This design was run with a modified .lib file in place of the original IHP SG13G2 PDK's. Gate delays, capacitances and power were changed (see the excerpt below), so these are not the results of the original IHP SG13G2. The PDK's .lef, .gds and wire RC files are unchanged.

File: config.mk
export PLATFORM = ihp-sg13g2
export DESIGN_NAME = cpu_control_unit
export DESIGN_NICKNAME = d
export VERILOG_FILES = /design/src/rtl/cpu_pkg.sv /design/src/rtl/cpu_instr_decode.sv /design/src/rtl/cpu_control_unit.sv
export SDC_FILE = /design/constraint.sdc
export NUM_CORES = 1
export LEC_CHECK = 0
export BUFFER_PORTS_ARGS = -buffer_cell sg13g2_buf_4
export CAP_MARGIN = 10
export CORE_MARGIN = 20
export CORE_UTILIZATION = 30
export CTS_CLUSTER_SIZE = 5
export DETAILED_ROUTE_END_ITERATION = 16
export GPL_ROUTABILITY_DRIVEN = 0
export LIB_FILES = /design/modified/sg13g2_stdcell_typ_1p20V_25C.lib
export PLACE_DENSITY_LB_ADDON = 0.1
export SYNTH_ARGS = -nofsm -noshare
export SYNTH_HDL_FRONTEND = slang
export SYNTH_SLANG_ARGS = --single-unit
File: constraint.sdc
create_clock -name CLK -period 1.2 [get_ports CLK]
set_clock_uncertainty 0.15 [all_clocks]
set_input_delay 0.18 -clock CLK [delete_from_list [all_inputs] [get_ports CLK]]
set_output_delay 0.18 -clock CLK [all_outputs]
set_load 0.02 [all_outputs]
File: src/rtl/cpu_pkg.sv
// Shared encodings for the 4-bit CPU control path: opcodes, ALU selects,
// accumulator sources and sequencer states.
package cpu_pkg;

  localparam logic [3:0] OP_NOP    = 4'h0;
  localparam logic [3:0] OP_ADD    = 4'h1;
  localparam logic [3:0] OP_SUB    = 4'h2;
  localparam logic [3:0] OP_RSUB   = 4'h3;
  localparam logic [3:0] OP_NEGSUM = 4'h4;
  localparam logic [3:0] OP_AND    = 4'h5;
  localparam logic [3:0] OP_OR     = 4'h6;
  localparam logic [3:0] OP_XOR    = 4'h7;
  localparam logic [3:0] OP_LDI    = 4'h8;
  localparam logic [3:0] OP_LDM    = 4'h9;
  localparam logic [3:0] OP_STA    = 4'hA;
  localparam logic [3:0] OP_JMP    = 4'hB;
  localparam logic [3:0] OP_JZ     = 4'hC;
  localparam logic [3:0] OP_RSV_D  = 4'hD;
  localparam logic [3:0] OP_RSV_E  = 4'hE;
  localparam logic [3:0] OP_HLT    = 4'hF;

  typedef enum logic [2:0] {
    ALU_PASS   = 3'b000,
    ALU_ADD    = 3'b001,
    ALU_SUB    = 3'b010,
    ALU_RSUB   = 3'b011,
    ALU_NEGSUM = 3'b100,
    ALU_AND    = 3'b101,
    ALU_OR     = 3'b110,
    ALU_XOR    = 3'b111
  } alu_op_e;

  typedef enum logic [1:0] {
    ACC_SEL_X   = 2'b00,
    ACC_SEL_IMM = 2'b01,
    ACC_SEL_MEM = 2'b10
  } acc_sel_e;

  // HALT needs its own encoding internally but shares debug code 11 with WRITEBACK.
  typedef enum logic [2:0] {
    ST_FETCH     = 3'd0,
    ST_DECODE    = 3'd1,
    ST_EXECUTE   = 3'd2,
    ST_WRITEBACK = 3'd3,
    ST_HALT      = 3'd4
  } state_e;

  function automatic logic [1:0] state_dbg(input state_e s);
    return (s == ST_HALT) ? 2'b11 : s[1:0];
  endfunction

  function automatic logic is_alu_op(input logic [3:0] op);
    return (op[3] == 1'b0) && (op != OP_NOP);
  endfunction

endpackage

File: src/rtl/cpu_instr_decode.sv
// Combinational instruction decoder: maps the latched opcode and sequencer
// state onto ALU, accumulator, data-memory and PC-load controls.
module cpu_instr_decode
  import cpu_pkg::*;
(
  input  logic [3:0] opcode_i,
  input  state_e     state_i,
  input  logic       acc_zero_i,
  output logic [2:0] alu_op_o,
  output logic [1:0] acc_sel_o,
  output logic       acc_load_o,
  output logic       data_rd_o,
  output logic       data_we_o,
  output logic       pc_load_o,
  output logic       halt_o
);

  logic alu_op;

  assign alu_op = is_alu_op(opcode_i);

  always_comb begin
    alu_op_o   = ALU_PASS;
    acc_sel_o  = ACC_SEL_X;
    acc_load_o = 1'b0;
    data_rd_o  = 1'b0;
    data_we_o  = 1'b0;
    pc_load_o  = 1'b0;
    halt_o     = 1'b0;
    unique case (state_i)
      ST_EXECUTE: begin
        if (alu_op) alu_op_o = opcode_i[2:0];
        data_rd_o = alu_op || (opcode_i == OP_LDM);
        data_we_o = (opcode_i == OP_STA);
        pc_load_o = (opcode_i == OP_JMP) || ((opcode_i == OP_JZ) && acc_zero_i);
        halt_o    = (opcode_i == OP_HLT);
      end
      ST_WRITEBACK: begin
        if (alu_op) begin
          alu_op_o   = opcode_i[2:0];
          acc_sel_o  = ACC_SEL_X;
          acc_load_o = 1'b1;
        end else if (opcode_i == OP_LDI) begin
          acc_sel_o  = ACC_SEL_IMM;
          acc_load_o = 1'b1;
        end else if (opcode_i == OP_LDM) begin
          acc_sel_o  = ACC_SEL_MEM;
          acc_load_o = 1'b1;
        end
      end
      default: ;
    endcase
  end

endmodule

File: src/rtl/cpu_control_unit.sv
// Instruction sequencer: FETCH/DECODE/EXECUTE/WRITEBACK FSM with PC and IR;
// all datapath strobes are Moore outputs from the registered state and IR.
module cpu_control_unit
  import cpu_pkg::*;
#(
  parameter int ADDR_W = 4,
  parameter int DATA_W = 4
) (
  input  logic              CLK,
  input  logic              RST,
  output logic [ADDR_W-1:0] INSTR_ADDR,
  input  logic [3+ADDR_W:0] INSTR_DATA,
  output logic [ADDR_W-1:0] DATA_ADDR,
  output logic              DATA_RD,
  output logic              DATA_WE,
  input  logic              ACC_ZERO,
  output logic [2:0]        ALU_OP,
  output logic [1:0]        ACC_SEL,
  output logic [DATA_W-1:0] IMM,
  output logic              ACC_LOAD,
  output logic              HALTED,
  output logic [1:0]        STATE
);

  state_e            state_q, state_d;
  logic [ADDR_W-1:0] pc_q, pc_d;
  logic [3+ADDR_W:0] ir_q, ir_d;
  logic [3:0]        opcode;
  logic [ADDR_W-1:0] operand;
  logic              pc_load;
  logic              halt_go;

  assign opcode  = ir_q[3+ADDR_W -: 4];
  assign operand = ir_q[ADDR_W-1:0];

  cpu_instr_decode u_decode (
    .opcode_i   (opcode),
    .state_i    (state_q),
    .acc_zero_i (ACC_ZERO),
    .alu_op_o   (ALU_OP),
    .acc_sel_o  (ACC_SEL),
    .acc_load_o (ACC_LOAD),
    .data_rd_o  (DATA_RD),
    .data_we_o  (DATA_WE),
    .pc_load_o  (pc_load),
    .halt_o     (halt_go)
  );

  always_ff @(posedge CLK or posedge RST) begin
    if (RST) begin
      state_q <= ST_FETCH;
      pc_q    <= '0;
      ir_q    <= '0;
    end else begin
      state_q <= state_d;
      pc_q    <= pc_d;
      ir_q    <= ir_d;
    end
  end

  always_comb begin
    state_d = state_q;
    pc_d    = pc_q;
    ir_d    = ir_q;
    unique case (state_q)
      ST_FETCH:  state_d = ST_DECODE;
      ST_DECODE: begin
        // Program memory data arrives one cycle after the FETCH address.
        ir_d    = INSTR_DATA;
        pc_d    = pc_q + ADDR_W'(1);
        state_d = ST_EXECUTE;
      end
      ST_EXECUTE: begin
        if (pc_load) pc_d = operand;
        state_d = halt_go ? ST_HALT : ST_WRITEBACK;
      end
      ST_WRITEBACK: state_d = ST_FETCH;
      ST_HALT:      state_d = ST_HALT;
      default:      state_d = ST_FETCH;
    endcase
  end

  assign INSTR_ADDR = pc_q;
  assign DATA_ADDR  = operand;
  assign IMM        = ir_q[DATA_W-1:0];
  assign HALTED     = (state_q == ST_HALT);
  assign STATE      = state_dbg(state_q);

endmodule

File: ihp-sg13g2_excerpts/config.mk
# Some lines of ihp-sg13g2/config.mk
# The design's config.mk overrides what is set with ?=.
export DONT_USE_CELLS += \
sg13g2_lgcp_1 \
sg13g2_sighold \
sg13g2_slgcp_1 \
sg13g2_dfrbp_2
export IO_PLACER_V ?= Metal2
export IO_PLACER_H ?= Metal3
export CORE_MARGIN ?= 17.5
export PLACE_DENSITY ?= 0.65
export MIN_ROUTING_LAYER    ?= Metal2
export MAX_ROUTING_LAYER    ?= Metal5
File: ihp-sg13g2_excerpts/tech.lef
# Some lines of ihp-sg13g2/lef/sg13g2_tech.lef
LAYER Metal2
  TYPE ROUTING ;
  DIRECTION VERTICAL ;
  PITCH 0.48 ;
  WIDTH 0.20 ;
END Metal2
LAYER Metal3
  TYPE ROUTING ;
  DIRECTION HORIZONTAL ;
  PITCH 0.42 ;
  WIDTH 0.20 ;
END Metal3
LAYER Metal4
  TYPE ROUTING ;
  DIRECTION VERTICAL ;
  PITCH 0.48 ;
  WIDTH 0.20 ;
END Metal4
LAYER Metal5
  TYPE ROUTING ;
  DIRECTION HORIZONTAL ;
  PITCH 0.42 ;
  WIDTH 0.20 ;
END Metal5
# Some lines of ihp-sg13g2/lef/sg13g2_stdcell.lef
SITE CoreSite
  CLASS CORE ;
  SIZE 0.48 BY 3.78 ;
END CoreSite
File: ihp-sg13g2_excerpts/setRC.tcl
# Some lines of ihp-sg13g2/setRC.tcl
# Resistance in kohm and capacitance in pF, per um of wire. Final timing uses extracted values instead.
set_layer_rc -layer Metal2 -resistance 2.53519E-03 -capacitance 1.69121E-04
set_layer_rc -layer Metal3 -resistance 1.54329E-03 -capacitance 1.82832E-04
set_layer_rc -layer Metal4 -resistance 6.31424E-04 -capacitance 1.66454E-04
set_layer_rc -layer Metal5 -resistance 6.84051E-04 -capacitance 8.57431E-05
set_wire_rc -signal -resistance 2.07259E-03 -capacitance 1.73072E-04
set_wire_rc -clock -resistance 2.48603E-03 -capacitance 1.44812E-04
File: ihp-sg13g2_excerpts/modified/cells.lib
/* Modified .lib (not the original IHP SG13G2 values) */
/* Excerpt of the modified library that the flow read. It holds, for a selection of cell families,
   the type with the most instances after synthesis. It also covers part of the worst setup path
   after synthesis. Some of that path's arcs have their delay table, with only the index points near
   the path's slews and loads. Further tables are examples, with their first few index points only.
   Everything else is left out. */
/* /design/modified/sg13g2_stdcell_typ_1p20V_25C.lib (modified) */
library (sg13g2_stdcell_typ_1p20V_25C) {
  delay_model : table_lookup;
  capacitive_load_unit (1,pf);
  leakage_power_unit : "1pW";
  time_unit : "1ns";
  voltage_unit : "1V";
  input_threshold_pct_fall : 50;
  input_threshold_pct_rise : 50;
  nom_voltage : 1.2;
  output_threshold_pct_fall : 50;
  output_threshold_pct_rise : 50;
  slew_lower_threshold_pct_fall : 20;
  slew_lower_threshold_pct_rise : 20;
  slew_upper_threshold_pct_fall : 80;
  slew_upper_threshold_pct_rise : 80;
  power_lut_template (POWER_7x7ds1) {
    variable_1 : input_transition_time;
    variable_2 : total_output_net_capacitance;
  }
  lu_table_template (TIMING_DELAY_7x7ds1) {
    variable_1 : input_net_transition;
    variable_2 : total_output_net_capacitance;
  }
  power_lut_template (passive_POWER_7x1ds1) {
    variable_1 : input_transition_time;
  }
  cell (sg13g2_a221oi_1) {
    area : 14.5152;
    cell_leakage_power : 366.226;
    pin (Y) {
      direction : "output";
      function : "!((A1*A2)+(B1*B2)+C1)";
      max_capacitance : 0.3;
      timing () {
        related_pin : "A1";
        timing_sense : negative_unate;
        timing_type : combinational;
        cell_rise (TIMING_DELAY_7x7ds1) {
          index_1 ("0.0186, 0.0966");
          index_2 ("0.001, 0.0234, 0.039");
          values ( \
            "0.074753, 0.215145, 0.311445", \
            "0.0945959, 0.23646, 0.332999" \
          );
        }
      }
    }
    pin (A1) {
      direction : "input";
      capacitance : 0.00379718;
    }
    pin (A2) {
      direction : "input";
      capacitance : 0.00384316;
    }
    pin (B1) {
      direction : "input";
      capacitance : 0.0037434;
    }
    pin (B2) {
      direction : "input";
      capacitance : 0.00386636;
    }
    pin (C1) {
      direction : "input";
      capacitance : 0.00365555;
    }
  }
  cell (sg13g2_and2_1) {
    area : 9.072;
    cell_leakage_power : 322.007;
    pin (X) {
      direction : "output";
      function : "(A*B)";
      max_capacitance : 0.3;
      timing () {
        related_pin : "A";
        timing_sense : positive_unate;
        timing_type : combinational;
        cell_rise (TIMING_DELAY_7x7ds1) {
          index_1 ("0.0186, 0.0966");
          index_2 ("0.001, 0.0234, 0.039");
          values ( \
            "0.0411044, 0.0837508, 0.110847", \
            "0.0610621, 0.104312, 0.131361" \
          );
        }
      }
      internal_power () {
        related_pin : "B";
        rise_power (POWER_7x7ds1) {
          index_1 ("0.0186, 0.0966");
          index_2 ("0.001, 0.0234, 0.039");
          values ( \
            "0.0153363, 0.0161262, 0.0161308", \
            "0.0148525, 0.0155596, 0.0157486" \
          );
        }
      }
    }
    pin (A) {
      direction : "input";
      capacitance : 0.0022883;
    }
    pin (B) {
      direction : "input";
      capacitance : 0.00228251;
    }
  }
  cell (sg13g2_buf_1) {
    area : 7.2576;
    cell_leakage_power : 153.341;
    pin (X) {
      direction : "output";
      function : "A";
      max_capacitance : 0.3;
    }
    pin (A) {
      direction : "input";
      capacitance : 0.00291977;
    }
  }
  cell (sg13g2_buf_2) {
    area : 9.072;
    pin (X) {
      direction : "output";
      function : "A";
      max_capacitance : 0.6;
      timing () {
        related_pin : "A";
        timing_sense : positive_unate;
        timing_type : combinational;
        cell_fall (TIMING_DELAY_7x7ds1) {
          index_1 ("0.0186, 0.0966");
          index_2 ("0.001, 0.0468");
          values ( \
            "0.0549429, 0.110311", \
            "0.0875958, 0.144134" \
          );
        }
      }
    }
    pin (A) {
      direction : "input";
      capacitance : 0.00337885;
    }
  }
  cell (sg13g2_dfrbpq_1) {
    area : 48.9888;
    cell_leakage_power : 704.512;
    pin (Q) {
      direction : "output";
      function : "IQ";
      max_capacitance : 0.3;
      timing () {
        related_pin : "CLK";
        timing_sense : non_unate;
        timing_type : rising_edge;
        cell_fall (TIMING_DELAY_7x7ds1) {
          index_1 ("0.0186, 0.0966");
          index_2 ("0.001, 0.0234");
          values ( \
            "0.160456, 0.217483", \
            "0.19957, 0.256727" \
          );
        }
      }
    }
    pin (CLK) {
      direction : "input";
      capacitance : 0.00360058;
      internal_power () {
        rise_power (passive_POWER_7x1ds1) {
          index_1 ("0.0186, 0.0966, 0.174");
          values ( \
            "0.0194424, 0.0187625, 0.0188089" \
          );
        }
      }
    }
    pin (D) {
      direction : "input";
      capacitance : 0.00184551;
    }
    pin (RESET_B) {
      direction : "input";
      capacitance : 0.00661266;
    }
    ff (IQ,IQN) {
      clear : "RESET_B'";
      clocked_on : "CLK";
      next_state : "D";
    }
  }
  cell (sg13g2_inv_1) {
    area : 5.4432;
    cell_leakage_power : 112.776;
    pin (Y) {
      direction : "output";
      function : "!(A)";
      max_capacitance : 0.3;
      timing () {
        related_pin : "A";
        timing_sense : negative_unate;
        timing_type : combinational;
        cell_rise (TIMING_DELAY_7x7ds1) {
          index_1 ("0.0186, 0.0966");
          index_2 ("0.001, 0.0234, 0.039");
          values ( \
            "0.0123388, 0.0509381, 0.0768822", \
            "0.0239, 0.0764274, 0.103405" \
          );
        }
      }
    }
    pin (A) {
      direction : "input";
      capacitance : 0.00338359;
    }
  }
  cell (sg13g2_mux2_1) {
    area : 18.144;
    cell_leakage_power : 436.02;
    pin (X) {
      direction : "output";
      function : "(!S*A0)+(S*A1)";
      max_capacitance : 0.3;
      timing () {
        related_pin : "A0";
        timing_sense : positive_unate;
        timing_type : combinational;
        cell_rise (TIMING_DELAY_7x7ds1) {
          index_1 ("0.0186, 0.0966");
          index_2 ("0.001, 0.0234");
          values ( \
            "0.0427694, 0.0810001", \
            "0.0619949, 0.100406" \
          );
        }
      }
    }
    pin (A0) {
      direction : "input";
      capacitance : 0.00311422;
    }
    pin (A1) {
      direction : "input";
      capacitance : 0.00323076;
    }
    pin (S) {
      direction : "input";
      capacitance : 0.00565635;
    }
  }
  cell (sg13g2_nand2_1) {
    area : 7.2576;
    cell_leakage_power : 101.557;
    pin (Y) {
      direction : "output";
      function : "!(A*B)";
      max_capacitance : 0.3;
      timing () {
        related_pin : "A";
        timing_sense : negative_unate;
        timing_type : combinational;
        cell_rise (TIMING_DELAY_7x7ds1) {
          index_1 ("0.0186, 0.0966, 0.174");
          index_2 ("0.001, 0.0234, 0.039");
          values ( \
            "0.016357, 0.0625394, 0.0936691", \
            "0.031468, 0.0932494, 0.12549", \
            "0.0390091, 0.117582, 0.153672" \
          );
        }
      }
    }
    pin (A) {
      direction : "input";
      capacitance : 0.00268391;
    }
    pin (B) {
      direction : "input";
      capacitance : 0.00276965;
    }
  }
  cell (sg13g2_nor3_1) {
    area : 9.072;
    cell_leakage_power : 194.922;
    pin (Y) {
      direction : "output";
      function : "!(A+B+C)";
      max_capacitance : 0.3;
      timing () {
        related_pin : "A";
        timing_sense : negative_unate;
        timing_type : combinational;
        cell_rise (TIMING_DELAY_7x7ds1) {
          index_1 ("0.0186, 0.0966");
          index_2 ("0.001, 0.0234, 0.039");
          values ( \
            "0.0514336, 0.184653, 0.276135", \
            "0.0685678, 0.202999, 0.294768" \
          );
        }
      }
      internal_power () {
        related_pin : "C";
        rise_power (POWER_7x7ds1) {
          index_1 ("0.0186, 0.0966, 0.174");
          index_2 ("0.001, 0.0234, 0.039");
          values ( \
            "0.00353867, 0.00392793, 0.00392026", \
            "0.00337786, 0.00367236, 0.00369033", \
            "0.00351815, 0.00360593, 0.00362459" \
          );
        }
      }
    }
    pin (A) {
      direction : "input";
      capacitance : 0.00319164;
    }
    pin (B) {
      direction : "input";
      capacitance : 0.0032036;
    }
    pin (C) {
      direction : "input";
      capacitance : 0.00307269;
    }
  }
  cell (sg13g2_o21ai_1) {
    area : 9.072;
    cell_leakage_power : 169.698;
    pin (Y) {
      direction : "output";
      function : "!((A1+A2)*B1)";
      max_capacitance : 0.3;
      timing () {
        related_pin : "A1";
        timing_sense : negative_unate;
        timing_type : combinational;
        cell_rise (TIMING_DELAY_7x7ds1) {
          index_1 ("0.0186, 0.0966, 0.174");
          index_2 ("0.001, 0.0234, 0.039");
          values ( \
            "0.0648363, 0.216918, 0.321054", \
            "0.0924879, 0.248351, 0.352762", \
            "0.110467, 0.275252, 0.380045" \
          );
        }
      }
    }
    pin (A1) {
      direction : "input";
      capacitance : 0.00414701;
    }
    pin (A2) {
      direction : "input";
      capacitance : 0.00410894;
    }
    pin (B1) {
      direction : "input";
      capacitance : 0.00394784;
    }
  }
  cell (sg13g2_or2_1) {
    area : 9.072;
    cell_leakage_power : 216.003;
    pin (X) {
      direction : "output";
      function : "(A+B)";
      max_capacitance : 0.3;
      timing () {
        related_pin : "B";
        timing_sense : positive_unate;
        timing_type : combinational;
        cell_rise (TIMING_DELAY_7x7ds1) {
          index_1 ("0.0966, 0.174, 0.3294, 0.6408");
          index_2 ("0.001, 0.0234");
          values ( \
            "0.0734099, 0.129784", \
            "0.091624, 0.148714", \
            "0.116809, 0.176848", \
            "0.151164, 0.217829" \
          );
        }
      }
    }
    pin (A) {
      direction : "input";
      capacitance : 0.00234531;
    }
    pin (B) {
      direction : "input";
      capacitance : 0.00218226;
    }
  }
}
# results with the modified .lib
The excerpt's cells in the synthesized netlist:

Cells by type
* dfrbpq_1: number 15, total area 734.8 sq um
* nor3_1: number 12, total area 108.9 sq um
* and2_1: number 10, total area 90.7 sq um
* buf_1: number 8, total area 58.1 sq um
* o21ai_1: number 7, total area 63.5 sq um
* inv_1: number 7, total area 38.1 sq um
* a221oi_1: number 6, total area 87.1 sq um
* nand2_1: number 6, total area 43.5 sq um
* mux2_1: number 5, total area 90.7 sq um
* buf_2: number 2, total area 18.1 sq um
* or2_1: number 1, total area 9.1 sq um
* other types (15): number 24, total area 277.6 sq um
* all cells: number 103, total area 1620.2 sq um

Slew, load and delay along the worst setup path after synthesis:

Ideal clock, no wire load.

* path kind: register -> output
* launch clock arrival: 0.0000 ns

Arcs
* dfrbpq_1: pins CLK -> Q, edge in and out rise -> fall, input transition 0.0000 ns, fanout 3, load capacitance 0.0089 pF, arc delay 0.1711 ns
* buf_2: pins A -> X, edge in and out fall -> fall, input transition 0.0385 ns, fanout 10, load capacitance 0.0358 pF, arc delay 0.1056 ns
* nor3_1: pins A -> Y, edge in and out fall -> rise, input transition 0.0597 ns, fanout 3, load capacitance 0.0257 pF, arc delay 0.2077 ns
* or2_1: pins B -> X, edge in and out rise -> rise, input transition 0.2353 ns, fanout 1, load capacitance 0.0200 pF, arc delay 0.1510 ns

* data arrival time: 0.6354 ns
* required time: 0.8700 ns
* slack: 0.2346 ns

# results with the modified .lib
==> results.cfg <==
[clocking]
cts_buffer_depth = 2
cts_tree = done
clock-sinks = 15
root_buffer = buf_4
ctsHtreeMaxLevel = 2
cts.clk_slew.worst_paths_ns = 0.04
clk_latency_ns = 0.17
cts_buffers = 5

[critical_path]
start_kind = register
worst-path-buf-inv = 1
worst_setup_path_end_kind = primary output
cp_top_family = simple AND/OR/NAND/NOR gates
slowest_delay_ns = 0.22
cp_slowest_cell = dfrbpq_2
arrival_ns = 0.81
crit_end = DATA_WE
path_max_fanout = 5
r2r_slack_ns = 0.17
path_depth = 4
crit_chain = nor2_2 -> nand2_1 -> nor4_1 -> buf_4
startpoint = state_q[2]$_DFF_PP0_
r2r_end = INSTR_ADDR[1]$_DFFE_PP0P_
worstReg2RegStart = ir_q[4]$_DFFE_PP0P_
reg2reg_depth = 4
crit_type = reg2out
critPathRequiredTime_ns = 0.87

[drt]
drt-initial-drc-count = 55
routed_wl_mm = 3.71
wl_metal4_um = 15
wl_metal3_mm = 1.53
vias_per_cell = 5.97
wl_metal2_mm = 2.17
drc = 0
vias = 871
antenna_left = 0
post_drt_wl_per_cell_um = 25.4
detail_route.first_pass.iterations = 4

[grt]
grt.total_usage_pct = 4.25
grt_overflow = 0
busiest_layer = Metal2
use_metal4_pct = 0
grt_first_pass_wirelength_mm = 5.82
metal3_usage_pct = 6.24
grtUsagemetal2_pct = 11.4
grt_pass1_vias = 888
antenna_found_initial = 0
grt_start_max_net_pins = 9

[floorplan]
row_count = 18
die_x_um = 113
die_h_um = 113
die-area_mm2 = 0.0129
io_pins = 34
initial_core_util_pct = 32.6
n_tap_cell = 0
core_area_mm2 = 0.00496

[sta]
slew_viol_final = 0
drv_fanout = 0
period_share_pct = 94.8
max_freq_mhz = 879
relSlewSlack_pct = 88.8
setup_viol = 0
hold_viol = 0
tns_ns = 0
fin_crit_ns = 1.14
rsz0062_at_grt = yes
tightest_slew_ns = 0.280

[synth]
ys_ff_latch = 15
synth_xor_area_share_pct = 0
synthMuxAreaShare_pct = 5.60
synth_compound_area_share_pct = 12.1
netlist_top_cells_count = dfrbpq_1, nor3_1, and2_1, buf_1
synthTopCellsByArea = dfrbpq_1, nor3_1, and2_1, mux2_1, a221oi_1
synth_fp_nets = 114
ys_warn_count = 1
yosysTopAreaCell = dfrbpq_1
synth_most_common_cell = dfrbpq_1
synth_comb_area_leader = simple AND/OR/NAND/NOR gates
synth_top_area_share_pct = 45.4
synth-simple-area-share_pct = 27.5
synth_ff_type = dfrbpq_1
ys_seq_area_share_pct = 45.4
netlist_instances = 103
synth_area_mm2 = 0.00162
synth.distinct_cells = 26
syn_avg_cell_area_um2 = 15.7

[run]
max_cap_violations = 0

[power]
p_leak_nw = 409
p_total_mw = 3.84
pwr_density_cell_mw_per_mm2 = 1690
ir_drop_mv = 22.0

[final_layout]
nFillCells = 310
drive_gt1_share_pct = 32.2
nets = 158
multi_input_area_um2 = 744
regArea_um2 = 740
diodes = 0
areaGrowthSynthToFinish_pct = 40.0

[hold_path]
worstHoldPathType = in2reg

[placed_design]
io_buffers = 33
dp.final_hpwl_mm = 2.93

[status]
status = finished clean
[stage by stage]
stage	instance area, um2	hold WS [ns]	util [%]	std cells	setup slack, ns
5_1_grt	2270	0.0217	45.7	146	-0.0000996
6_report	2270	0.0101	45.7	146	0.0621
3_3_place_gp	2060	0.158	41.4	133	0.186
4_1_cts	2250	0.00213	45.4	146	0.0213
2_1_floorplan	1620	0.119	-	103	0.235
3_5_place_dp	2060	0.163	41.4	133	0.179
[power breakdown]
group	switching [mW]	total (mW)	internal, mW
clock network	0.144	0.341	0.196
registers	0.197	1.96	1.76
logic	0.678	1.53	0.856
[layout by cell type, fill, tap and decap left out, types with 2 or more instances in the layout]
master and instances:
buf_4 39, dfrbpq_1 12, nor3_1 11, and2_1 10, inv_1 8, o21ai_1 7, dlygate4sd3_1 7, buf_1 7
nand2_1 6, a221oi_1 6, mux2_1 5, nor4_1 4, nor2b_1 3, dfrbpq_2 3, nor2_2 2, nand3_1 2
a21o_1 2, nand2b_1 2
[worst reg2reg max path, stage delays in order, from the launching register on]
cell,delay [ns]
dfrbpq_1,0.23
nand2b_1,0.08
o21ai_1,0.24
a221oi_1,0.10
nor4_1,0.09
[state kept, by name (all words and copies together), names as in the netlist]
register / flops
ir_q: 8
state_q: 3
INSTR_ADDR: 4
[cell families after synthesis]
kind of cell | Yosys count
AND/OR/NAND/NOR | 47
buffers and inverters | 19
AO/OA/AOI/OAI | 17
flip-flops | 15
multiplexers | 5
[worst min path at each step]
stage / from / end / slack, ns / depth (start not counted)
after floorplan: INSTR_DATA[0] / ir_q[0]$_DFFE_PP0P_ / 0.12 / 1
after global placement: ir_q[3]$_DFFE_PP0P_ / ir_q[3]$_DFFE_PP0P_ / 0.16 / 1
after detailed placement: ir_q[0]$_DFFE_PP0P_ / ir_q[0]$_DFFE_PP0P_ / 0.16 / 1
after CTS: INSTR_DATA[5] / ir_q[5]$_DFFE_PP0P_ / 0.002 / 3
after global routing: INSTR_DATA[5] / ir_q[5]$_DFFE_PP0P_ / 0.02 / 3
final: INSTR_DATA[5] / ir_q[5]$_DFFE_PP0P_ / 0.01 / 3
[metal layers]
layer / part of all wire, % / vias to the layer above
Metal1: - / 455
Metal2: 58 / 408
Metal4: 0.40 / 0
Metal3: 41 / 8
Metal5: 0 / -
[cell type report]
| type | count | share of cell area (%) |
|---|---|---|
| Inverter | 7 | 1.68 |
| Multi-Input combinational cell | 69 | 32.8 |
| Timing Repair Buffer | 49 | 29.4 |
| Clock inverter | 1 | 0.240 |
| Clock buffer | 5 | 3.20 |
| Sequential cell | 15 | 32.6 |
[timing repair]
action / 4_1_cts / 5_1_grt
hold buffers: 7 / 0
setup buffers: 0 / 0
setup endpoints to repair: 1 / 6
endpoints found under the hold margin: 7 / 0
gates resized for setup: 1 / 5
cloned: 0 / 0
Power figures use the tool's default switching activity.
